<file path="config.mk">
export PLATFORM = ihp-sg13g2
export DESIGN_NAME = bluetile_request_arbiter
export DESIGN_NICKNAME = d
export VERILOG_FILES = /design/src/rtl/bluetile_pkg.sv /design/src/rtl/bluetile_request_arbiter_rr_pick.sv /design/src/rtl/bluetile_request_arbiter.sv
export SDC_FILE = /design/constraint.sdc
export NUM_CORES = 1
export LEC_CHECK = 0
export ABC_AREA = 1
export BUFFER_PORTS_ARGS = -buffer_cell sg13g2_buf_2
export CORE_UTILIZATION = 48
export DETAILED_ROUTE_END_ITERATION = 10
export GPL_ROUTABILITY_DRIVEN = 0
export PLACE_DENSITY = 0.88
export SETUP_SLACK_MARGIN = 0.2
export SLEW_MARGIN = 10
export SYNTH_ARGS = -nofsm -noshare
export SYNTH_HDL_FRONTEND = slang
export SYNTH_SLANG_ARGS = --single-unit
</file>
<file path="constraint.sdc">
create_clock -name CLK -period 2.4 [get_ports CLK]
set_clock_uncertainty 0.2 [all_clocks]
set_input_delay 0.36 -clock CLK [delete_from_list [all_inputs] [get_ports CLK]]
set_output_delay 0.36 -clock CLK [all_outputs]
set_load 0.01 [all_outputs]
</file>
<file path="src/rtl/bluetile_pkg.sv">
// bluetile_pkg: shared word type, header length field and arbiter states for bluetile request arbiters
package bluetile_pkg;
    localparam int BT_WORD_W  = 32;
    localparam int BT_LEN_MSB = 7;
    localparam int BT_LEN_LSB = 0;
    typedef logic [BT_WORD_W-1:0] bt_word_t;
    typedef enum logic [1:0] {IDLE, HEAD, BODY} arb_state_t;
endpackage

</file>
<file path="src/rtl/bluetile_request_arbiter_rr_pick.sv">
// rr_pick: combinational round-robin search for the first set request strictly after ptr, wrapping
//   req     in  N   request vector
//   ptr     in  GW  last served index; search starts at ptr+1
//   winner  out GW  chosen index (0 when nothing requests)
//   any_req out 1   at least one request is set
module rr_pick #(
    parameter int N  = 4,
    parameter int GW = $clog2(N)
) (
    input  logic [N-1:0]  req,
    input  logic [GW-1:0] ptr,
    output logic [GW-1:0] winner,
    output logic          any_req
);
    logic [GW-1:0] idx;
    // Scan from farthest to nearest so the nearest requester after ptr is the last write
    always_comb begin
        winner  = '0;
        idx     = '0;
        any_req = |req;
        for (int k = N; k >= 1; k--) begin
            idx = GW'((int'(ptr) + k) % N);
            if (req[idx]) winner = idx;
        end
    end
endmodule

</file>
<file path="src/rtl/bluetile_request_arbiter.sv">
// bluetile_request_arbiter: packet-atomic round-robin share of one bluetile request port among on-tile clients
//   CLK, RST_N               clock and asynchronous active-low reset
//   client_request_DOUT      in  NUM_CLIENTS*32  client i word at [32i+31:32i]
//   client_request_valid     in  NUM_CLIENTS     client i has a word
//   client_request_accept    out NUM_CLIENTS     client i word taken this cycle
//   bluetile_request_DOUT    out 32              word to network (0 when idle)
//   bluetile_request_valid   out 1               word present
//   bluetile_request_accept  in  1               network takes word
//   grant_id                 out GW              current owner, held after packet end
//   busy                     out 1               packet in progress
module bluetile_request_arbiter
    import bluetile_pkg::*;
#(
    parameter int NUM_CLIENTS = 4,
    parameter int GW          = $clog2(NUM_CLIENTS)
) (
    input  logic                             CLK,
    input  logic                             RST_N,
    input  logic [NUM_CLIENTS*BT_WORD_W-1:0] client_request_DOUT,
    input  logic [NUM_CLIENTS-1:0]           client_request_valid,
    output logic [NUM_CLIENTS-1:0]           client_request_accept,
    output bt_word_t                         bluetile_request_DOUT,
    output logic                             bluetile_request_valid,
    input  logic                             bluetile_request_accept,
    output logic [GW-1:0]                    grant_id,
    output logic                             busy
);
    arb_state_t    state, state_nxt;
    logic [7:0]    cnt;
    logic [GW-1:0] rr_ptr, winner;
    logic          any_req, hs, last;
    bt_word_t      words [NUM_CLIENTS];

    for (genvar i = 0; i < NUM_CLIENTS; i++) begin : g_words
        assign words[i] = client_request_DOUT[i*BT_WORD_W +: BT_WORD_W];
    end

    rr_pick #(.N(NUM_CLIENTS), .GW(GW)) u_pick (
        .req     (client_request_valid),
        .ptr     (rr_ptr),
        .winner  (winner),
        .any_req (any_req)
    );

    // Owner's signals pass straight through while a packet is open
    assign busy                   = state != IDLE;
    assign bluetile_request_valid = busy && client_request_valid[grant_id];
    assign bluetile_request_DOUT  = busy ? words[grant_id] : '0;
    assign client_request_accept  = busy ? (NUM_CLIENTS'(bluetile_request_accept) << grant_id) : '0;
    assign hs   = bluetile_request_valid && bluetile_request_accept;
    // Final word: a zero-length header, or the body word that brings cnt from 1 to 0
    assign last = (state == HEAD) ? (bluetile_request_DOUT[BT_LEN_MSB:BT_LEN_LSB] == 8'd0) : (cnt == 8'd1);

    always_comb begin
        state_nxt = state;
        unique case (state)
            IDLE:    if (any_req) state_nxt = HEAD;
            HEAD:    if (hs) state_nxt = last ? IDLE : BODY;
            BODY:    if (hs && last) state_nxt = IDLE;
            default: state_nxt = IDLE;
        endcase
    end

    always_ff @(posedge CLK or negedge RST_N)
        if (!RST_N) state <= IDLE;
        else state <= state_nxt;

    always_ff @(posedge CLK or negedge RST_N) begin
        if (!RST_N) begin
            grant_id <= '0;
            cnt      <= '0;
            rr_ptr   <= GW'(NUM_CLIENTS - 1);
        end else begin
            if (state == IDLE && any_req) grant_id <= winner;
            if (hs) begin
                cnt <= (state == HEAD) ? bluetile_request_DOUT[BT_LEN_MSB:BT_LEN_LSB] : cnt - 8'd1;
                if (last) rr_ptr <= grant_id;
            end
        end
    end
endmodule

</file>
### Word level (Yosys, flattened, before mapping)

Index checks and enable logic that the tools add are counted.

* add/sub/neg operators: 5
* magnitude comparators: 6
* equality and inequality tests: 6
* shifts and indexed selects: 1
* muxes and demuxes: 26
* bitwise logic cells: 1
* reductions and logical operators: 10

Operator list (number)
* two-way mux 32 bit: 3
* binary-select mux 32 bit (select 2 bit): 1
* two-way mux 2 bit: 8
* < comparator 2 x 3 -> 1 bit (second input constant): 5
* binary-select mux 1 bit (select 2 bit): 5
* equality test 8 x 1 -> 1 bit (second input constant): 1
* logical NOT 8 bit: 1
* two-way mux 8 bit: 1
* subtractor 8 x 1 -> 8 bit (second input constant): 1
* two-way mux 1 bit: 6
* inequality test 2 bit (second input constant): 3
* one-hot mux 2 bit (3 select lines): 1
* adder 2 x 1 -> 2 bit (second input constant): 2
* adder 2 bit (second input constant): 2
* logical AND 1 bit: 4
* two-way mux 4 bit: 1
* OR reduction 4 bit: 1
* << shifter 1 x 2 -> 4 bit: 1
* >= comparator 3 bit (second input constant): 1
* NOT 2 -> 3 bit: 1
* AND reduction 3 bit: 1
* equality test 2 x 1 -> 1 bit (second input constant): 1
* equality test 2 bit (second input constant): 1
* logical NOT 2 bit: 1
* other kinds (2): 2

* register bits: 14
* logic and storage cells: 59

### Longest topological paths before layout

Gate-level depths: netlist of the first run.

* depth in word-level cells: 10
* mapped depth: 15
* gate-level depth less buffers: 13

### Hierarchy

Synthesis of the first run repeated with hierarchy kept, for this count alone.

* cell total of the unflattened synthesis: 382
* area total of the unflattened synthesis: 3940.9 sq um

Modules (own cells, without submodules)
* bluetile_request_arbiter: times used 1, cells an instance 344, area each 3612.5 sq um, sequential area each 685.8 sq um
* rr_pick: times used 1, cells an instance 38, area each 328.4 sq um, sequential area each 0.0 sq um

### Worst setup path before layout of the first run

Ideal clock, no wire load.

* kind: register to output
* start: reg grant_id[0]
* end: out bluetile_request_DOUT[13]
* data arrival time: 0.983 ns
* data required time: 1.840 ns
* slack: 0.857 ns
* stages on the path, launching flop included: 7
* buffers on the path: 4
* cell sequence: dfrbpq_1 > buf_16 > buf_2 > buf_1 > buf_1 > a21oi_1 > o21ai_1

* longest elaborated chain between the ends: 5

RTL lines
* start: declaration: line bluetile_request_arbiter.sv:25 `output logic [GW-1:0] grant_id,`
* start signal: assignment: line bluetile_request_arbiter.sv:74 `if (state == IDLE && any_req) grant_id <= winner;`
* NOT 2 -> 3 bit (implied by the code): line bluetile_request_arbiter.sv:48 `assign bluetile_request_DOUT = busy ? words[grant_id] : '0;`
* binary-select mux 32 bit (select 2 bit): line bluetile_request_arbiter.sv:48
* two-way mux 32 bit (implied by the code) (2 in series): line bluetile_request_arbiter.sv:48
* two-way mux 32 bit: line bluetile_request_arbiter.sv:48
* end: declaration: line bluetile_request_arbiter.sv:22 `output bt_word_t bluetile_request_DOUT,`

Every way passes these cells. The select of a mux whose other input is x is not followed.

### Final worst setup path of the first run

Ends and elaborated chain as after synthesis.

==> results of run 1 <==
-- placed cells by master, fill, tap and decap left out --
cell type	instances
a21oi_1	63
a21oi_2	1
a22oi_1	3
buf_1	31
buf_2	177
buf_4	3
dfrbpq_1	14
inv_1	30
inv_4	2
inv_8	1
mux2_1	2
nand2_1	80
nand2_2	4
nand2b_1	27
nand3_1	9
nand4_1	3
nor2_1	11
nor2_2	2
nor2b_1	48
nor2b_2	1
nor3_1	4
nor3_2	1
nor4_1	1
o21ai_1	50
or2_1	1
xnor2_1	1
-- per-layer routing --
layer,vias up,share of wire,GRT usage
Metal1,1627,-,-
Metal5,-,0,0
Metal2,1506,0.56,0.328
Metal3,125,0.38,0.163
Metal4,0,0.058,0.000613
-- cells by family (layout without fill, tap and decap cells) --
family / after synthesis / count (layout)
muxes: 2 / 2
buffers and inverters: 55 / 244
xor gates and xnor gates: 1 / 1
and+or+nand+nor: 192 / 192
AOI/OAI and AO/OA: 117 / 117
DFF: 14 / 14
-- power breakdown --
group          internal (mW)  switching, mW
Combinational          0.750           1.13
Sequential             0.468         0.0644
Clock                 0.0462         0.0479
-- worst max-delay path: stages, from the launching register on --
cell      delay [ns]
dfrbpq_1        0.30
buf_2           0.17
buf_2           0.13
buf_1           0.16
buf_1           0.15
nor2b_1         0.06
a21oi_1         0.07
nand2b_1        0.08
o21ai_1         0.06
buf_2           0.10
-- cell type report --
| type | instances | area share |
|---|---|---|
| multi-input combinational | 312 | 0.497 |
| sequential | 14 | 0.125 |
| clock buffer | 3 | 0.00793 |
| inverter | 33 | 0.0370 |
| timing repair buffer | 208 | 0.333 |
-- per-stage QoR --
stage,util,hold WS (ns),instances,setup slack [ns]
3_5_place_dp,0.702,0.105,567,0.595
5_1_grt,0.708,0.155,570,0.224
3_3_place_gp,0.702,0.103,567,0.654
4_1_cts,0.708,0.119,570,0.388
2_1_floorplan,-,0.0804,381,0.857
6_report,0.708,0.116,570,0.381
-- state kept, by name, summed over array words and instances (netlist names) --
register  count
grant_id      2
cnt           8
rr_ptr        2
state         2
-- worst paths after layout --
kind	from	to	slack [ns]
setup / recovery	grant_id[0]	bluetile_request_DOUT[13]	0.38
hold / removal	cnt[5]	cnt[5]	0.12
setup reg to reg	state[0]	state[1]	0.66
hold reg to reg	cnt[5]	cnt[5]	0.12
max in group asynchronous	RST_N	cnt[2]	1.49
min in group asynchronous	RST_N	cnt[5]	0.21
==> results_dict.tcl, run 1 <==
set metrics [dict create \
    status "completed" \
    vias 3258 \
    startpoint_type "flop" \
    n_tap_cell 0 \
    syn_area_sq_um 3880 \
    routed_wirelength_mm 13.8 \
    r2r_cells 12 \
    die_h_um 125 \
    die_w_um 125 \
    path_class "reg2out" \
    seq_area_frac_synth 0.177 \
    ys_top_cells_by_area "dfrbpq_1 (18%), nand2_1 (15%), a21oi_1 (15%), o21ai_1 (12%), nor2b_1 (11%)" \
    power.total_mw 2.50 \
    coreArea_sq_um 7760 \
    synth_most_common_cell "nand2_1" \
    drv_fanout 0 \
    setup_violations 0 \
    n_fill_cell 442 \
    dieArea_sq_um 15600 \
    yosys.area.top_type "dfrbpq_1" \
    postSynthCellCount 381 \
    end_kind "primary output" \
    via_per_inst 5.72 \
    vdd_drop_max_uv 3870 \
    cts_tree "built" \
    drc 0 \
    cts_buffers 3 \
    finalHoldViolations 0 \
    cts.path.max_buffers 2 \
    synth_seq_cells 14 \
    clock-sinks 14 \
    pin_count 175 \
    powerDensity_nw_per_um2 456 \
    rsz0062_at_grt "false" \
    finalCriticalPeriod_ns 2.02 \
    place_area_sq_um 5450 \
    cts_setup_buffers 0 \
    postSynthAreaPerCell_sq_um 10.2 \
    wire_per_inst_um 24.1 \
    drv_slew 0 \
    ys_warn_count 1 \
    slew_headroom 0.907 \
    drive_gt1_frac 0.337 \
    min_path_cells 2 \
    tightestPinTransition_ns 0.234 \
    grt_pass1_wl_mm 20.6 \
    post-route-period-util 0.841 \
    synth-xor-area-share 0.00375 \
    hold_class "reg2reg" \
    grt_pass1_vias 3045 \
    port_buffers 174 \
    num_rows 23 \
    yosysUniqueCellTypes 28 \
    dr_wl_metal3_mm 5.29 \
    grt_use_total 0.117 \
    clk_pin_slew_ns 0.05 \
    antennaDiodeCount 0 \
    synthSimpleGateAreaFrac 0.414 \
    initial_core_util 0.499 \
    fmax_mhz 495 \
    overflow 0 \
    synth_top_area_share 0.177 \
    fin_area_sq_um 5490 \
    post-dp-hpwl_mm 12.2 \
    wl_metal4_um 800 \
    syn_nets 516 \
    yosys-top-cells-count "nand2_1 (80), a21oi_1 (63), o21ai_1 (50)" \
    layout-area-overhead-vs-synth_pct 41.7 \
    ant_nets 0 \
    cts_resized 0 \
    cap_violations 0 \
    yosys_most_used_dff "dfrbpq_1" \
    cts_root_buf "buf_4" \
    clk_latency_ns 0.18 \
    synthMuxAreaShare 0.00936 \
    fin_setup_tns_ns 0 \
    drtPass1Iterations 4 \
    synth_compound_area_frac 0.277 \
    holdBufCountCts 0 \
    multi_input_area_sq_um 2730 \
    crit_fanout 8 \
    htree_levels 1 \
    synth_comb_area_leader "simple AND/OR/NAND/NOR gates" \
    grt_antenna_before_repair 0 \
    drt-metal2-wl_mm 7.66 \
    required_ns 1.84 \
    regArea_sq_um 686 \
    drtIter0Drc 154 \
    grt_max_degree 9 \
    fin_nets 707 \
    critPathArrivalTime_ns 1.46 \
    p_leak_nw 173 \
]
(Power assumes the default switching activity.)
==> inputs of run 2 (changes only) <==
ABC_AREA = 0   (was 1)
CORE_UTILIZATION = 39   (was 48)
PLACE_DENSITY = 0.79   (was 0.88)
clock period = 1.75 ns   (was 2.4 ns; I/O delays follow)
==> run 2 against run 1 <==
- combinational power is 37% higher
- count of clock-buffer cells in the layout stayed put
- first-iteration DRC count is 9.1% lower
- routed wire length is 4.4% lower
- setup slack worse by 0.12 ns
- utilization is 8.4 points lower
- power is 36% higher
- non-clock buffer count is 1 higher
- global-route usage is 1.7 points lower
- largest cell class unchanged
- largest power group unchanged
- highest routed layer unchanged
==> results_dict.tcl, run 2 <==
set metrics [dict create \
    seq_area_frac_synth 0.194 \
    via_per_inst 5.92 \
    drv_fanout 0 \
    drtPass1Iterations 4 \
    place_area_sq_um 5080 \
    postSynthCellCount 215 \
    post-route-period-util 0.852 \
    r2r-end "rr_ptr[0]" \
    largest_register_ff_count 8 \
    grt_max_degree 9 \
    status "completed" \
    final_util 0.624 \
    fmax_mhz 670 \
    final_common_cell "buf_2" \
    syn_area_sq_um 3530 \
    initial_core_util 0.411 \
    regToRegSetupSlack_ns 0.27 \
    ant_nets 0 \
    drtIter0Drc 140 \
    drc 0 \
    syn_nets 350 \
    ys_top_cells_by_area "mux4_1 (33%), dfrbpq_1 (19%), and2_1 (9.5%), o21ai_1 (4.9%), nand3_1 (2.6%)" \
    cts.path.max_buffers 2 \
    critPathArrivalTime_ns 1.03 \
    rsz0062_at_grt "false" \
    startpoint_type "flop" \
    clk_latency_ns 0.18 \
    grt_pass1_wl_mm 18.8 \
    largest-register "cnt" \
    tightestPinTransition_ns 0.279 \
    fin_ws_ns 0.258 \
    end_kind "primary output" \
    clock-sinks 14 \
    pin_count 175 \
    crit_fanout 6 \
    synth_most_common_cell "and2_1" \
    finalCriticalPeriod_ns 1.49 \
    synth_seq_cells 14 \
    setup_violations 0 \
    die_w_um 130 \
    layout_common_cells "buf_2 (182), and2_1 (36), mux4_1 (31), o21ai_1 (19), buf_1 (16)" \
    crit_path_end "bluetile_request_DOUT[2]" \
    fin_setup_tns_ns 0 \
    required_ns 1.29 \
    clk_pin_slew_ns 0.05 \
    antennaDiodeCount 0 \
    hold_class "reg2reg" \
    vdd_drop_max_uv 5380 \
    htree_levels 1 \
    yosys_most_used_dff "dfrbpq_1" \
    pre_cts_ws_ns 0.0563 \
    layout-area-overhead-vs-synth_pct 51.7 \
    yosysUniqueCellTypes 30 \
    holdBufCountCts 0 \
    yosys-top-cells-count "and2_1 (37), mux4_1 (31), o21ai_1 (19)" \
    n_fill_cell 448 \
    multi_input_area_sq_um 2570 \
    n_tap_cell 0 \
    cts_root_buf "buf_4" \
    grt_pass1_vias 2476 \
    num_rows 24 \
    grt_antenna_before_repair 0 \
    fin_area_sq_um 5350 \
    regArea_sq_um 691 \
    cap_violations 0 \
    vias 2423 \
    die_h_um 130 \
    port_buffers 174 \
    drv_slew 0 \
    wire_per_inst_um 32.2 \
    finalHoldViolations 0 \
    postSynthAreaPerCell_sq_um 16.4 \
    drt-metal2-wl_mm 7.04 \
    synth_top_area_share 0.335 \
    dr_wl_metal3_mm 5.85 \
    p_leak_nw 244 \
    coreArea_sq_um 8580 \
    cts_tree "built" \
    slew_headroom 0.889 \
    powerDensity_nw_per_um2 635 \
    r2r_start "grant_id[0]" \
    ys_warn_count 1 \
    post-dp-hpwl_mm 11.5 \
    r2r_cells 6 \
    path_class "reg2out" \
    fin_nets 546 \
    cts_buffers 3 \
    wl_metal4_um 266 \
    drive_gt1_frac 0.499 \
    startpoint "grant_id[0]" \
    yosys.area.top_type "mux4_1" \
    dieArea_sq_um 16900 \
    routed_wirelength_mm 13.2 \
    overflow 0 \
    grt_use_total 0.100 \
]
run 2: cell count changes in the layout (fill, tap and decap cells not counted), moves of 15 or more:
| cell | change |
|---|---|
| nand2_1 | -69 |
| a21oi_1 | -54 |
| nor2b_1 | -45 |
| and2_1 | +36 |
| mux4_1 | +31 |
| o21ai_1 | -31 |
| inv_1 | -24 |
| nand2b_1 | -22 |
| buf_1 | -15 |
run 2: layer usage:
metal   vias to the layer above  global-route usage  share of wire
Metal1                     1246                   -              -
Metal4                        0                   0          0.020
Metal3                       63               0.157           0.44
Metal2                     1114               0.255           0.54
Metal5                        -                   0              0
run 2: worst min-delay path by stage:
stage | from | slack, ns | depth (start not counted) | endpoint
2_1_floorplan | cnt[5] | 0.08 | 2 | cnt[5]
6_report | cnt[5] | 0.11 | 2 | cnt[5]
3_5_place_dp | cnt[5] | 0.10 | 2 | cnt[5]
3_3_place_gp | cnt[5] | 0.10 | 2 | cnt[5]
4_1_cts | RST_N | 0.12 | 1 | cnt[4]
5_1_grt | RST_N | 0.12 | 1 | cnt[4]
run 2: logic make-up after synthesis:
kind of cell / Yosys count / share of synthesized area
AO/OA/AOI/OAI: 37 / 0.104
AND/OR/NAND/NOR: 105 / 0.274
multiplexers: 34 / 0.350
buffers and inverters: 25 / 0.0771
flip-flops: 14 / 0.194
run 2: cell type report:
| class | instances | share of cell area |
|---|---|---|
| multi-input combinational | 176 | 0.481 |
| timing repair buffer | 209 | 0.374 |
| sequential | 14 | 0.129 |
| clock buffer | 3 | 0.00814 |
| inverter | 7 | 0.00746 |
run 2: per-stage QoR:
step / hold slack, ns / power [mW] / instances
2_1_floorplan: 0.0814 / 2.35 / 215
3_3_place_gp: 0.100 / 3.02 / 398
3_5_place_dp: 0.104 / 3.07 / 398
4_1_cts: 0.115 / 3.30 / 402
5_1_grt: 0.122 / 3.59 / 409
6_report: 0.114 / 3.40 / 409
run 2: critical path, cell delays in order, from the launching register on:
cell,delay [ns]
dfrbpq_2,0.22
buf_8,0.09
buf_1,0.08
mux4_1,0.28
and2_1,0.10
buf_2,0.08
run 2: report_power, final:
group | total, mW | switching (mW) | internal (mW)
clock | 0.128 | 0.0648 | 0.0633
sequential | 0.696 | 0.0936 | 0.602
combinational | 2.57 | 1.11 | 1.46
run 2: repair_timing:
| action | CTS | global route |
|---|---|---|
| setup endpoints to repair | 34 | 27 |
| gates resized for setup | 25 | 12 |
| pin swaps | 0 | 3 |
| setup buffers | 1 | 7 |
==> inputs of run 3 (changes only) <==
==> constraint.sdc (replaced) <==
create_clock -name CLK -period 1.75 [get_ports CLK]
set_clock_uncertainty 0.2 [all_clocks]
set_input_delay 0 -clock CLK [delete_from_list [all_inputs] [get_ports CLK]]
set_output_delay 0 -clock CLK [all_outputs]
set_load 0.02 [all_outputs]
==> run 3 against run 2 <==
- cell count is 0.73% higher
- setup slack worse by 0.0084 ns
- die area stayed put
- fmax is 0.56% lower
- non-clock buffer count is 3 higher
- design area is 1.1% lower
- via count is 1.4% higher
- routed wire length is 4.0% lower
- combinational power hardly changed
- register-to-register slack worse by 0.02 ns
- first-iteration DRC count is 25% lower
- largest power group unchanged
- highest routed layer unchanged
==> results_dict.tcl, run 3 (synthesis results as in run 2) <==
set metrics [dict create \
    drv_slew 0 \
    crit_cells 6 \
    path_class "reg2reg" \
    pin_count 175 \
    status "completed" \
    clk_latency_ns 0.18 \
    port_buffers 174 \
    cpPeakStageDelay_ns 0.32 \
    p_int_mw 2.01 \
    powerDensity_nw_per_um2 644 \
    finalCriticalPeriod_ns 1.50 \
    initial_core_util 0.411 \
    fin_nets 549 \
    power.sequential.fraction 0.200 \
    cts_root_buf "buf_4" \
    slew_headroom 0.887 \
    overflow 0 \
    regArea_sq_um 686 \
    cap_violations 0 \
    required_ns 1.60 \
    startpoint_type "flop" \
    largest_register_ff_count 8 \
    wire_per_inst_um 30.6 \
    hold_class "in2reg" \
    p_comb_frac 0.763 \
    grt_use_total 0.0970 \
    n_tap_cell 0 \
    dieArea_sq_um 16900 \
    min_path_cells 4 \
    layout-area-overhead-vs-synth_pct 50.0 \
    drtIter0Drc 105 \
    rsz0062_at_grt "true" \
    r2r_cells 6 \
    drtPass1Iterations 4 \
    p_leak_nw 247 \
    final_common_cell "buf_2" \
    crit_buf_inv 2 \
    ant_nets 0 \
    fmax_mhz 667 \
    cts_buffers 3 \
    cpMaxStageDelayCell "mux4_1" \
    setup_violations 0 \
    crit_chain "buf_2 > mux4_1 > nor4_2 > buf_2 > nand4_1 > nand3_1" \
    grt_pass1_vias 2512 \
    drv_fanout 0 \
    largest-register "cnt" \
    drive_gt1_frac 0.461 \
    crit_top_cell "buf_2" \
    coreArea_sq_um 8580 \
    drc 0 \
    tightestPinTransition_ns 0.283 \
    die_h_um 130 \
    regToRegSetupSlack_ns 0.25 \
    clock-sinks 14 \
    post-dp-hpwl_mm 11.1 \
    power.total_mw 3.41 \
    vias 2458 \
    post-route-period-util 0.857 \
    clk_pin_slew_ns 0.05 \
    multi_input_area_sq_um 2570 \
    crit_family "simple AND/OR/NAND/NOR gates" \
    finalHoldViolations 0 \
    switching_share 0.409 \
    die_w_um 130 \
    critPathArrivalTime_ns 1.35 \
    routed_wirelength_mm 12.6 \
    p_clk_frac 0.037 \
    end_kind "flop" \
    fin_setup_tns_ns 0 \
    cts_tree "built" \
    num_rows 24 \
    via_per_inst 5.97 \
    grt_max_degree 9 \
    grt_pass1_wl_mm 18.5 \
    p_sw_mw 1.39 \
    grt_antenna_before_repair 0 \
    vdd_drop_max_uv 9550 \
    htree_levels 1 \
    layout_common_cells "buf_2 (182), and2_1 (37), mux4_1 (31), buf_1 (21), o21ai_1 (19)" \
    n_fill_cell 456 \
    cts.path.max_buffers 2 \
    crit_fanout 7 \
    antennaDiodeCount 0 \
]
-- run 3: worst reg2reg max path: cells and delay by family, from the launching register on --
| kind | cells | stage delay [ns] |
|---|---|---|
| buffers and inverters | 2 | 0.31 |
| flip-flops | 1 | 0.19 |
| AND/OR/NAND/NOR | 3 | 0.36 |
| multiplexers | 1 | 0.32 |
-- run 3: worst paths after layout --
check,startpoint,to
min reg2reg,cnt[5],cnt[5]
min in group asynchronous,RST_N,cnt[4]
max in group asynchronous,RST_N,cnt[1]
max reg2reg,grant_id[0],rr_ptr[0]
min,client_request_valid[0],state[0]
max,grant_id[0],rr_ptr[0]
-- run 3: power groups by stage --
stage          combinational [mW]  clock (mW)  sequential, mW
2_1_floorplan                1.87           0           0.671
3_3_place_gp                 2.50           0           0.684
3_5_place_dp                 2.54           0           0.687
4_1_cts                      2.57       0.132           0.681
5_1_grt                      2.78       0.143           0.696
6_report                     2.60       0.128           0.682
-- run 3: metrics by stage --
stage	std cells	util	hold WS, ns	worst slack [ns]	instance area (sq um)
global placement	397	0.591	0.0499	0.176	5070
floorplan	215	-	-0.103	0.307	3530
global route	412	0.617	0.0221	0.171	5290
CTS	409	0.612	0.00749	0.211	5250
finish	412	0.617	0.0169	0.250	5290
detailed placement	397	0.591	0.0465	0.148	5070
-- run 3: routing by layer --
metal | global-route usage | up-vias | wire [um]
Metal1 | - | 1248 | -
Metal2 | 0.235 | 1118 | 6300
Metal3 | 0.161 | 92 | 5880
Metal4 | 0.00138 | 0 | 444
Metal5 | 0 | - | 0
-- run 3: timing repair --
action	in CTS	in global routing
setup endpoints to repair	14	24
endpoints found under the hold margin	11	0
setup buffers	3	3
pin swaps	2	1
gates resized for setup	3	6
hold buffers	6	0
-- run 3: layout make-up --
| class | instances | area share |
|---|---|---|
| inverters | 7 | 0.00720 |
| flip-flops and latches | 14 | 0.130 |
| multi-input cells | 176 | 0.486 |
| clock buffers | 3 | 0.00823 |
| repair buffers | 212 | 0.369 |
